$ cat src/rtl/nz_scanner_pkg.sv
// nz_scanner_pkg: shared FSM encoding and width helper for the nz_scanner block
package nz_scanner_pkg;

    typedef enum logic [1:0] {IDLE, SCAN, DONE} state_t;

    // Address width for a given depth, never narrower than one bit.
    function automatic int clog2(input int n);
        int r;
        r = 0;
        while ((1 << r) < n) r++;
        return (r < 1) ? 1 : r;
    endfunction

endpackage

$ cat src/rtl/nz_scanner_if.sv
// nz_scanner_if: scan request, register-file read port and output stream of nz_scanner
//   start/mode           scan request and flag select (0 nonzero, 1 positive)
//   nz_flags/pos_flags   per-entry flags from the register file
//   read_en/read_addr    register-file read port, read_data returns combinationally
//   out_valid/out_ready  output stream handshake carrying out_index/out_data/out_last
//   busy/done/nz_count   scan status
interface nz_scanner_if
    import nz_scanner_pkg::*;
#(
    parameter int BIT_WIDTH  = 16,
    parameter int REG_DEPTH  = 64,
    parameter int ADDR_WIDTH = clog2(REG_DEPTH)
);
    logic                  start;
    logic                  mode;
    logic [REG_DEPTH-1:0]  nz_flags;
    logic [REG_DEPTH-1:0]  pos_flags;
    logic                  read_en;
    logic [ADDR_WIDTH-1:0] read_addr;
    logic [BIT_WIDTH-1:0]  read_data;
    logic                  out_valid;
    logic                  out_ready;
    logic [ADDR_WIDTH-1:0] out_index;
    logic [BIT_WIDTH-1:0]  out_data;
    logic                  out_last;
    logic                  busy;
    logic                  done;
    logic [ADDR_WIDTH:0]   nz_count;

    modport master (
        output start, mode, nz_flags, pos_flags, read_data, out_ready,
        input  read_en, read_addr, out_valid, out_index, out_data, out_last, busy, done, nz_count
    );

    modport slave (
        input  start, mode, nz_flags, pos_flags, read_data, out_ready,
        output read_en, read_addr, out_valid, out_index, out_data, out_last, busy, done, nz_count
    );
endinterface

$ cat src/rtl/nz_scanner_lowest_one_enc.sv
// lowest_one_enc: index of the lowest set bit of vec
//   vec    input vector
//   idx    position of the lowest set bit, 0 when vec is zero
//   found  vec has at least one set bit
module lowest_one_enc
    import nz_scanner_pkg::*;
#(
    parameter int REG_DEPTH  = 64,
    parameter int ADDR_WIDTH = clog2(REG_DEPTH)
) (
    input  logic [REG_DEPTH-1:0]  vec,
    output logic [ADDR_WIDTH-1:0] idx,
    output logic                  found
);
    // Walking downward lets the lowest set bit be the last one to win.
    always_comb begin
        idx   = '0;
        found = 1'b0;
        for (int i = REG_DEPTH - 1; i >= 0; i--) begin
            if (vec[i]) begin
                idx   = ADDR_WIDTH'(i);
                found = 1'b1;
            end
        end
    end
endmodule

$ cat src/rtl/nz_scanner.sv
// nz_scanner: streams index/value of every flagged register-file entry in ascending order
//   clk, rst  clock and synchronous active-high reset
//   bus       nz_scanner_if slave: scan request, register-file read port, output stream, status
module nz_scanner
    import nz_scanner_pkg::*;
#(
    parameter int BIT_WIDTH  = 16,
    parameter int REG_DEPTH  = 64,
    parameter int ADDR_WIDTH = clog2(REG_DEPTH)
) (
    input logic         clk,
    input logic         rst,
    nz_scanner_if.slave bus
);
    state_t                state_q, state_d;
    logic [REG_DEPTH-1:0]  mask_q, mask_d;
    logic                  out_valid_q, out_valid_d;
    logic [ADDR_WIDTH-1:0] out_index_q, out_index_d;
    logic [BIT_WIDTH-1:0]  out_data_q, out_data_d;
    logic                  out_last_q, out_last_d;
    logic [ADDR_WIDTH:0]   nz_count_q, nz_count_d;
    logic [ADDR_WIDTH-1:0] idx;
    logic                  found;
    logic                  can_take;
    logic                  issue;
    logic [REG_DEPTH-1:0]  rest;

    lowest_one_enc #(
        .REG_DEPTH (REG_DEPTH),
        .ADDR_WIDTH(ADDR_WIDTH)
    ) u_enc (
        .vec  (mask_q),
        .idx  (idx),
        .found(found)
    );

    // Output register is free when empty or being drained this cycle.
    assign can_take = !out_valid_q || bus.out_ready;
    assign issue    = (state_q == SCAN) && found && can_take;
    // Clearing the lowest set bit leaves exactly the entries still to be emitted.
    assign rest     = mask_q & (mask_q - REG_DEPTH'(1));

    assign bus.read_en   = issue;
    assign bus.read_addr = issue ? idx : '0;
    assign bus.out_valid = out_valid_q;
    assign bus.out_index = out_index_q;
    assign bus.out_data  = out_data_q;
    assign bus.out_last  = out_last_q;
    assign bus.busy      = state_q != IDLE;
    assign bus.done      = state_q == DONE;
    assign bus.nz_count  = nz_count_q;

    always_comb begin
        state_d     = state_q;
        mask_d      = mask_q;
        out_valid_d = out_valid_q && !bus.out_ready;
        out_index_d = out_index_q;
        out_data_d  = out_data_q;
        out_last_d  = out_last_q;
        nz_count_d  = nz_count_q;
        case (state_q)
            IDLE: begin
                if (bus.start) begin
                    state_d    = SCAN;
                    mask_d     = bus.mode ? bus.pos_flags : bus.nz_flags;
                    nz_count_d = '0;
                end
            end
            SCAN: begin
                if (issue) begin
                    out_valid_d = 1'b1;
                    out_index_d = idx;
                    out_data_d  = bus.read_data;
                    out_last_d  = rest == '0;
                    mask_d      = rest;
                    nz_count_d  = nz_count_q + (ADDR_WIDTH + 1)'(1);
                end else if (can_take) begin
                    state_d = DONE;
                end
            end
            DONE:    state_d = IDLE;
            default: state_d = IDLE;
        endcase
    end

    always_ff @(posedge clk) begin
        if (rst) begin
            state_q     <= IDLE;
            mask_q      <= '0;
            out_valid_q <= 1'b0;
            out_index_q <= '0;
            out_data_q  <= '0;
            out_last_q  <= 1'b0;
            nz_count_q  <= '0;
        end else begin
            state_q     <= state_d;
            mask_q      <= mask_d;
            out_valid_q <= out_valid_d;
            out_index_q <= out_index_d;
            out_data_q  <= out_data_d;
            out_last_q  <= out_last_d;
            nz_count_q  <= nz_count_d;
        end
    end
endmodule

$ cat src/flat_wrapper.sv
// flat-port wrapper written by rule: the top's interface ports become plain ports
module nz_scanner_flat import nz_scanner_pkg::*;
#(
    parameter int BIT_WIDTH  = 16,
    parameter int REG_DEPTH  = 64,
    parameter int ADDR_WIDTH = clog2(REG_DEPTH)
)
  (clk, rst, bus_start, bus_mode, bus_nz_flags, bus_pos_flags, bus_read_data, bus_out_ready, bus_read_en, bus_read_addr, bus_out_valid, bus_out_index, bus_out_data, bus_out_last, bus_busy, bus_done, bus_nz_count);
  nz_scanner_if #(.BIT_WIDTH(BIT_WIDTH), .REG_DEPTH(REG_DEPTH), .ADDR_WIDTH(ADDR_WIDTH)) bus_i ();
  input logic clk;
  input logic rst;
  input wire logic [$bits(bus_i.start)-1:0] bus_start;
  input wire logic [$bits(bus_i.mode)-1:0] bus_mode;
  input wire logic [$bits(bus_i.nz_flags)-1:0] bus_nz_flags;
  input wire logic [$bits(bus_i.pos_flags)-1:0] bus_pos_flags;
  input wire logic [$bits(bus_i.read_data)-1:0] bus_read_data;
  input wire logic [$bits(bus_i.out_ready)-1:0] bus_out_ready;
  output wire logic [$bits(bus_i.read_en)-1:0] bus_read_en;
  output wire logic [$bits(bus_i.read_addr)-1:0] bus_read_addr;
  output wire logic [$bits(bus_i.out_valid)-1:0] bus_out_valid;
  output wire logic [$bits(bus_i.out_index)-1:0] bus_out_index;
  output wire logic [$bits(bus_i.out_data)-1:0] bus_out_data;
  output wire logic [$bits(bus_i.out_last)-1:0] bus_out_last;
  output wire logic [$bits(bus_i.busy)-1:0] bus_busy;
  output wire logic [$bits(bus_i.done)-1:0] bus_done;
  output wire logic [$bits(bus_i.nz_count)-1:0] bus_nz_count;
  assign bus_i.start = bus_start;
  assign bus_i.mode = bus_mode;
  assign bus_i.nz_flags = bus_nz_flags;
  assign bus_i.pos_flags = bus_pos_flags;
  assign bus_i.read_data = bus_read_data;
  assign bus_i.out_ready = bus_out_ready;
  assign bus_read_en = bus_i.read_en;
  assign bus_read_addr = bus_i.read_addr;
  assign bus_out_valid = bus_i.out_valid;
  assign bus_out_index = bus_i.out_index;
  assign bus_out_data = bus_i.out_data;
  assign bus_out_last = bus_i.out_last;
  assign bus_busy = bus_i.busy;
  assign bus_done = bus_i.done;
  assign bus_nz_count = bus_i.nz_count;
  nz_scanner #(.BIT_WIDTH(BIT_WIDTH), .REG_DEPTH(REG_DEPTH), .ADDR_WIDTH(ADDR_WIDTH)) u_core (.clk(clk), .rst(rst), .bus(bus_i));
endmodule
$ cat config.mk
export PLATFORM = ihp-sg13g2
export DESIGN_NAME = nz_scanner_flat
export DESIGN_NICKNAME = d
export VERILOG_FILES = /design/src/rtl/nz_scanner_pkg.sv /design/src/rtl/nz_scanner_if.sv /design/src/rtl/nz_scanner_lowest_one_enc.sv /design/src/rtl/nz_scanner.sv /design/src/flat_wrapper.sv
export SDC_FILE = /design/constraint.sdc
export NUM_CORES = 1
export LEC_CHECK = 0
export BUFFER_PORTS_ARGS = -buffer_cell sg13g2_buf_2
export CORE_MARGIN = 22
export CORE_UTILIZATION = 40
export DETAILED_ROUTE_END_ITERATION = 8
export GPL_ROUTABILITY_DRIVEN = 0
export PLACE_DENSITY_LB_ADDON = 0.25
export SLEW_MARGIN = 40
export SYNTH_ARGS = -nofsm -noshare
export SYNTH_HDL_FRONTEND = slang
export SYNTH_HIERARCHICAL = 1
export SYNTH_SLANG_ARGS = --single-unit
export TNS_END_PERCENT = 30
$ cat constraint.sdc
create_clock -name clk -period 1.71 [get_ports clk]
set_input_delay 0.171 -clock clk [delete_from_list [all_inputs] [get_ports clk]]
set_output_delay 0.171 -clock clk [all_outputs]
set_load 0.02 [all_outputs]
==> results of run 1 <==
where the power goes:
group	total (mW)	switching, mW	internal, mW
clock network	2.18	0.746	1.43
registers	3.33	0.0806	3.25
logic	1.60	0.876	0.724
per-stage QoR:
step           cell area [sq um]  total power, mW
2_1_floorplan              13400             4.16
3_3_place_gp               16300             4.73
3_5_place_dp               16300             4.74
4_1_cts                    18000             7.08
5_1_grt                    18200             7.37
6_report                   18200             7.10
flip-flops by register name, summed over array words and instances, names as in the netlist:
signal and cells:
u_core/bus.out_data 16, u_core/mask_q 64, u_core/state_q 2, u_core/bus.out_index 6
u_core/bus.out_valid 1, u_core/bus.nz_count 7, u_core/bus.out_last 1
cell type report:
class | instances | area, sq um | share of cell area
clock buffers | 17 | 749 | 0.0411
clock inverters | 15 | 81.6 | 0.00448
inverters | 29 | 171 | 0.00936
multi-input cells | 727 | 7500 | 0.411
flip-flops and latches | 97 | 4770 | 0.262
tie cells | 97 | 704 | 0.0386
repair buffers | 462 | 4250 | 0.233
synth_stat cells (12+ instances only):
cell type	number	share of area
nand2_1	118	0.068
a21oi_1	112	0.080
nor2_1	103	0.059
dfrbpq_1	97	0.38
o21ai_1	63	0.045
mux2_1	55	0.079
buf_1	50	0.029
nor3_1	49	0.035
nand3_1	32	0.023
inv_1	29	0.012
nor4_1	25	0.022
a22oi_1	22	0.019
nor2b_1	20	0.014
nand2b_1	18	0.013
nor4_2	14	0.024
a221oi_1	13	0.015
nand4_1	12	0.010
or3_1	12	0.012
or4_1	12	0.014
layer usage:
| metal | vias up | global-route usage | routed length [um] |
|---|---|---|---|
| Metal1 | 4289 | - | - |
| Metal2 | 3820 | 0.259 | 20200 |
| Metal3 | 292 | 0.158 | 16300 |
| Metal4 | 8 | 0.00210 | 1760 |
| Metal5 | - | 0 | 79 |
kinds of logic (layout without fill, tap and decap cells):
kind of cell | count (synthesis) | count (layout) | share of synthesized area
AO/OA/AOI/OAI | 212 | 212 | 0.161
XOR/XNOR | 6 | 6 | 0.00689
buffers and inverters | 86 | 523 | 0.0474
flip-flops | 97 | 97 | 0.376
multiplexers | 55 | 55 | 0.0789
other | 1 | 97 | 0.000574
AND/OR/NAND/NOR | 454 | 454 | 0.329
worst register-to-register path: stages (launching register included):
cell	delay (ps)
dfrbpq_1	210
or4_1	220
or4_1	290
nor3_2	80
buf_2	110
buf_1	70
buf_1	70
a21oi_1	70
a221oi_1	130
and4_1	180
nand4_1	150
o21ai_1	110
timing repair:
| item | CTS | global route |
|---|---|---|
| pin swaps | 37 | 23 |
| endpoints found under the hold margin | 0 | 6 |
| endpoints found under the setup margin | 32 | 101 |
| setup buffers | 60 | 7 |
| hold buffers | 0 | 6 |
| resized for setup | 75 | 18 |
worst paths after layout:
| path | start | end | slack [ps] | depth (start not counted) |
|---|---|---|---|---|
| hold / removal | bus_read_data[6] | u_core/bus.out_data[6] | 40 | 3 |
| setup / recovery | u_core/mask_q[17] | u_core/bus.out_last | -130 | 11 |
| hold reg to reg | u_core/bus.out_data[6] | u_core/bus.out_data[6] | 300 | 2 |
| setup reg to reg | u_core/mask_q[17] | u_core/bus.out_last | -130 | 11 |
==> results_dict.tcl, run 1 <==
set metrics [dict create \
    antenna_cells_inserted 0 \
    final-hold-violation-count 0 \
    layout.cells.most_common_list "buf_2, buf_1, nand2_1" \
    maxCapViolCount 0 \
    ys_seq_area_frac 0.376 \
    antenna_found_initial 0 \
    violations "max-fanout violations, negative setup slack" \
    timing.critical_path.buf_inv 3 \
    synth.yosys.warnings 5 \
    final_core_utilization 0.590 \
    clk_latency_ps 310 \
    result_of_the_run "finished with violations" \
    total_routed_wirelength_um 38300 \
    final_max_slew_viol_count 0 \
    timing.critical_path.cells "or4_1 -> or4_1 -> nor3_2 -> buf_2 -> buf_1 -> buf_1 -> a21oi_1 -> a221oi_1 -> and4_1 -> nand4_1 -> o21ai_1" \
    synth_seq_cells 97 \
    core_area_sq_um 30900 \
    fanout_violations 1 \
    grt_overflow 0 \
    area_growth_pct 44.1 \
    fin_setup_tns_ps -2430 \
    synthDistinctLibCells 35 \
    grt_pass1_vias 8332 \
    rows 46 \
    wire_length_of_the_first_global_routing_pass_um 56900 \
    worstMarginPinSlew_ps 255 \
    initial_core_util 0.409 \
    critical_path_required_ps 1880 \
    die_area_sq_um 49200 \
    initialDrtViolationCount 453 \
    io_buffers 188 \
    pre_cts_ws_ps -117 \
    syn_area_per_cell_sq_um 13.9 \
    layout.cells.most_common "buf_2" \
    peakVddDrop_mv 11.4 \
    clk_path_buf_depth 2 \
    synth_flop_cell "dfrbpq_1" \
    relSlewSlack 0.898 \
    pwr_density_cell_nw_per_um2 390 \
    via_per_inst 5.82 \
    drc_errors 0 \
    worst_setup_path_start_kind "register" \
    final_instance_count_excl_fillers 1444 \
    final_net_count 1580 \
    critical_path.endpoint_type "register" \
    detailroute.via_count 8409 \
    wl_per_cell_um 26.5 \
    worst_hold_slack_ps 41.0 \
    worstPathMaxFanout 6 \
    globalRouteTotalUtil 0.102 \
    final_antenna_net_count 0 \
    family_of_cells_with_the_greatest_summed_delay_on_the_critical_path "simple AND/OR/NAND/NOR gates" \
    timing.clock.skew_ps 17.8 \
    cts_root_buf "buf_8" \
    critPathMaxStageDelay_ps 290 \
    place.detailed.instances 1348 \
    timing.critical_path.arrival_ps 2010 \
    post_synth_inst_count 911 \
    mappedNetlistArea_sq_um 12600 \
    cts_tree "done" \
    number_of_filler_instances_in_the_final_layout 1787 \
    die_width_um 222 \
    final_critical_path_setup_slack_ps -132 \
    cp_slowest_cell "or4_1" \
    clk_pin_slew_worst_paths_ps 30 \
    rsz_0062_raised_after_global_routing "true" \
    cts_made_buffers 17 \
    grt_max_degree 17 \
    first_pass_iters 5 \
    max_freq_ghz 0.543 \
    setup_violations 52 \
    leakagePower_nw 888 \
    dp_hpwl_um 30800 \
    critPathKind "register to register" \
    cts.sinks 97 \
    final_layout_size_suffix_gt1_frac 0.234 \
    finalCritPeriodShare 1.08 \
    ioPinCount 189 \
    tap-cell-count 0 \
    ctsHtreeMaxLevel 4 \
    final_period_minus_worst_setup_slack_ps 1840 \
    hold_class "input pin to register" \
    die_h_um 222 \
]
No activity file was read; power rests on OpenSTA's default activity.
==> run 2: changes to the inputs <==
==> constraint.sdc (replaced) <==
create_clock -name clk -period 1.71 [get_ports clk]
set_input_delay 0.2565 -clock clk [delete_from_list [all_inputs] [get_ports clk]]
set_output_delay 0.2565 -clock clk [all_outputs]
set_load 0.02 [all_outputs]
==> run 2 against run 1 <==
Against the previous run: sequential share of layout area shrank 0.40 points; clock power is essentially flat; largest cell class unchanged; wire length grew 1.6%; sequential cell count is the same; sequential power is essentially flat; via count is essentially flat; the run still ends with max-fanout violations, negative setup slack unresolved; first-iteration DRC count grew 6.0%.
==> results_dict.tcl, run 2 (synthesis gave the netlist of run 1 again) <==
set metrics [dict create \
    antenna_cells_inserted 0 \
    tap-cell-count 0 \
    layout.cells.most_common "buf_2" \
    critPathMaxStageDelay_ps 200 \
    cp_slowest_cell "nand4_1" \
    clk_path_buf_depth 2 \
    rr_startpoint "u_core/mask_q[19]" \
    worstMarginPinSlew_ps 271 \
    final_period_minus_worst_setup_slack_ps 1890 \
    initialDrtViolationCount 480 \
    p_switching_mw 1.71 \
    timing.clock.skew_ps 22.3 \
    fanout_violations 1 \
    max_freq_ghz 0.529 \
    leakagePower_nw 885 \
    total_routed_wirelength_um 38900 \
    ctsHtreeMaxLevel 4 \
    die_h_um 222 \
    final_critical_path_setup_slack_ps -180 \
    initial_core_util 0.409 \
    drc_errors 0 \
    via_per_inst 5.89 \
    result_of_the_run "finished with violations" \
    rsz_0062_raised_after_global_routing "true" \
    critPathLaunch "u_core/mask_q[19]" \
    hold_class "input pin to register" \
    power.share.switching 0.238 \
    worstPathMaxFanout 7 \
    grt_max_degree 17 \
    multi_input_area_sq_um 7660 \
    violations "max-fanout violations, negative setup slack" \
    clk_latency_ps 320 \
    detailroute.via_count 8412 \
    grt_overflow 0 \
    core_area_sq_um 30900 \
    wire_length_of_the_first_global_routing_pass_um 56800 \
    sequential_cell_area_sq_um 4770 \
    setup_violations 62 \
    die_width_um 222 \
    final_layout_size_suffix_gt1_frac 0.266 \
    final-hold-violation-count 0 \
    finalCritPeriodShare 1.10 \
    intPower_mw 5.45 \
    pre_cts_ws_ps -70.0 \
    ioPinCount 189 \
    post_cts_hold_buffer_count 0 \
    timing.critical_path.arrival_ps 1630 \
    largest_register_ff_count 64 \
    largest_register "u_core/mask_q" \
    antenna_found_initial 0 \
    dr_wl_metal3_um 16500 \
    r2r.worst_path.cells 15 \
    final_antenna_net_count 0 \
    cts_root_buf "buf_8" \
    critical_path.endpoint_type "output port" \
    dr_wl_metal4_um 2170 \
    critical_path_required_ps 1450 \
    area_growth_pct 46.5 \
    pwr_density_cell_nw_per_um2 387 \
    first_pass_iters 4 \
    grt_pass1_vias 8403 \
    io_buffers 188 \
    peakVddDrop_mv 13.5 \
    number_of_filler_instances_in_the_final_layout 1741 \
    rr_endpoint "u_core/bus.nz_count[6]" \
    power_frac_seq 0.465 \
    relSlewSlack 0.892 \
    rows 46 \
    worst_setup_path_start_kind "register" \
    timing.critical_path.cells "buf_2 -> nor4_2 -> nand4_1 -> nor3_2 -> nand2_2 -> nand3_1 -> inv_2 -> buf_8 -> nand2_2 -> inv_2 -> buf_8" \
    critPathKind "register to output port" \
    cts_made_buffers 17 \
    cts.sinks 97 \
    regToRegSetupSlack_ps -170 \
    worst_hold_slack_ps 122 \
    dp_hpwl_um 30600 \
    final_max_slew_viol_count 0 \
    wl_per_cell_um 27.3 \
    final_net_count 1564 \
    clock_power_frac 0.302 \
    die_area_sq_um 49200 \
    cts_tree "done" \
    p_comb_frac 0.233 \
    globalRouteTotalUtil 0.102 \
    layout.cells.most_common_list "buf_2, buf_1, nand2_1" \
    metal2_length_um 20200 \
    maxCapViolCount 0 \
    worstSetupEndpoint "bus_read_addr[1]" \
    clk_pin_slew_worst_paths_ps 30 \
]
run 2: cell count changes in the layout (fill, tap and decap cells not counted), moves of 3 or more:
| cell | change |
|---|---|
| buf_8 | +5 |
| buf_16 | +6 |
| dfrbpq_1 | -3 |
| nand2_2 | +8 |
| a21oi_1 | -6 |
| nor3_1 | -12 |
| a21oi_2 | +6 |
| nor2_2 | +5 |
| nand2_1 | -8 |
| buf_1 | -20 |
| dfrbpq_2 | +3 |
| dlygate4sd3_1 | -6 |
| nor3_2 | +12 |
| nor2_1 | -5 |
run 2: critical path, delay by kind of cell (launching register included):
kind                   cells  cell delay (ps)
buffers and inverters      5              370
and+or+nand+nor            6              780
DFF                        1              190
run 2: power groups by stage:
stage,clock network (mW),registers [mW],logic (mW)
4_1_cts,2.20,3.32,1.50
3_3_place_gp,0,3.34,1.38
2_1_floorplan,0,3.40,0.766
5_1_grt,2.28,3.34,1.82
6_report,2.16,3.33,1.67
3_5_place_dp,0,3.35,1.39
run 2: worst min path at each step:
| stage | startpoint | end | slack, ps | cells after the start |
|---|---|---|---|---|
| finish | bus_read_data[10] | u_core/bus.out_data[10] | 120 | 3 |
| detailed placement | u_core/bus.out_data[15] | u_core/bus.out_data[15] | 290 | 2 |
| CTS | bus_read_data[6] | u_core/bus.out_data[6] | 90 | 3 |
| global route | bus_read_data[2] | u_core/bus.out_data[2] | 80 | 3 |
| global placement | u_core/bus.out_data[9] | u_core/bus.out_data[9] | 290 | 2 |
| floorplan | u_core/mask_q[24] | u_core/mask_q[24] | 320 | 2 |
run 2: stage by stage:
stage | cell area (sq um) | setup TNS [ps] | power (mW) | std cells | utilization
6_report | 18500 | -4550 | 7.16 | 1428 | 0.600
2_1_floorplan | 13400 | -32.1 | 4.16 | 1007 | -
3_3_place_gp | 16300 | -96.7 | 4.72 | 1349 | 0.527
4_1_cts | 17800 | -1090 | 7.02 | 1423 | 0.576
3_5_place_dp | 16300 | -1520 | 4.74 | 1349 | 0.527
5_1_grt | 18500 | -12920 | 7.44 | 1428 | 0.600
run 2: cell type report:
| type | instances | share of cell area |
|---|---|---|
| clock inverters | 15 | 0.00441 |
| clock buffers | 17 | 0.0405 |
| inverters | 29 | 0.00921 |
| flip-flops and latches | 97 | 0.258 |
| repair buffers | 446 | 0.237 |
| tie cells | 97 | 0.0380 |
| multi-input cells | 727 | 0.414 |
run 2: repair_timing:
item	CTS	global route
gates resized for setup	68	105
setup endpoints to repair	42	99
setup buffers	44	16
pin swaps	26	52
run 2: metal layers:
layer | track usage | part of all wire | vias up
Metal4 | 0.00310 | 0.056 | 5
Metal5 | 0 | 0.0013 | -
Metal3 | 0.156 | 0.42 | 346
Metal2 | 0.261 | 0.52 | 3814
Metal1 | - | - | 4247
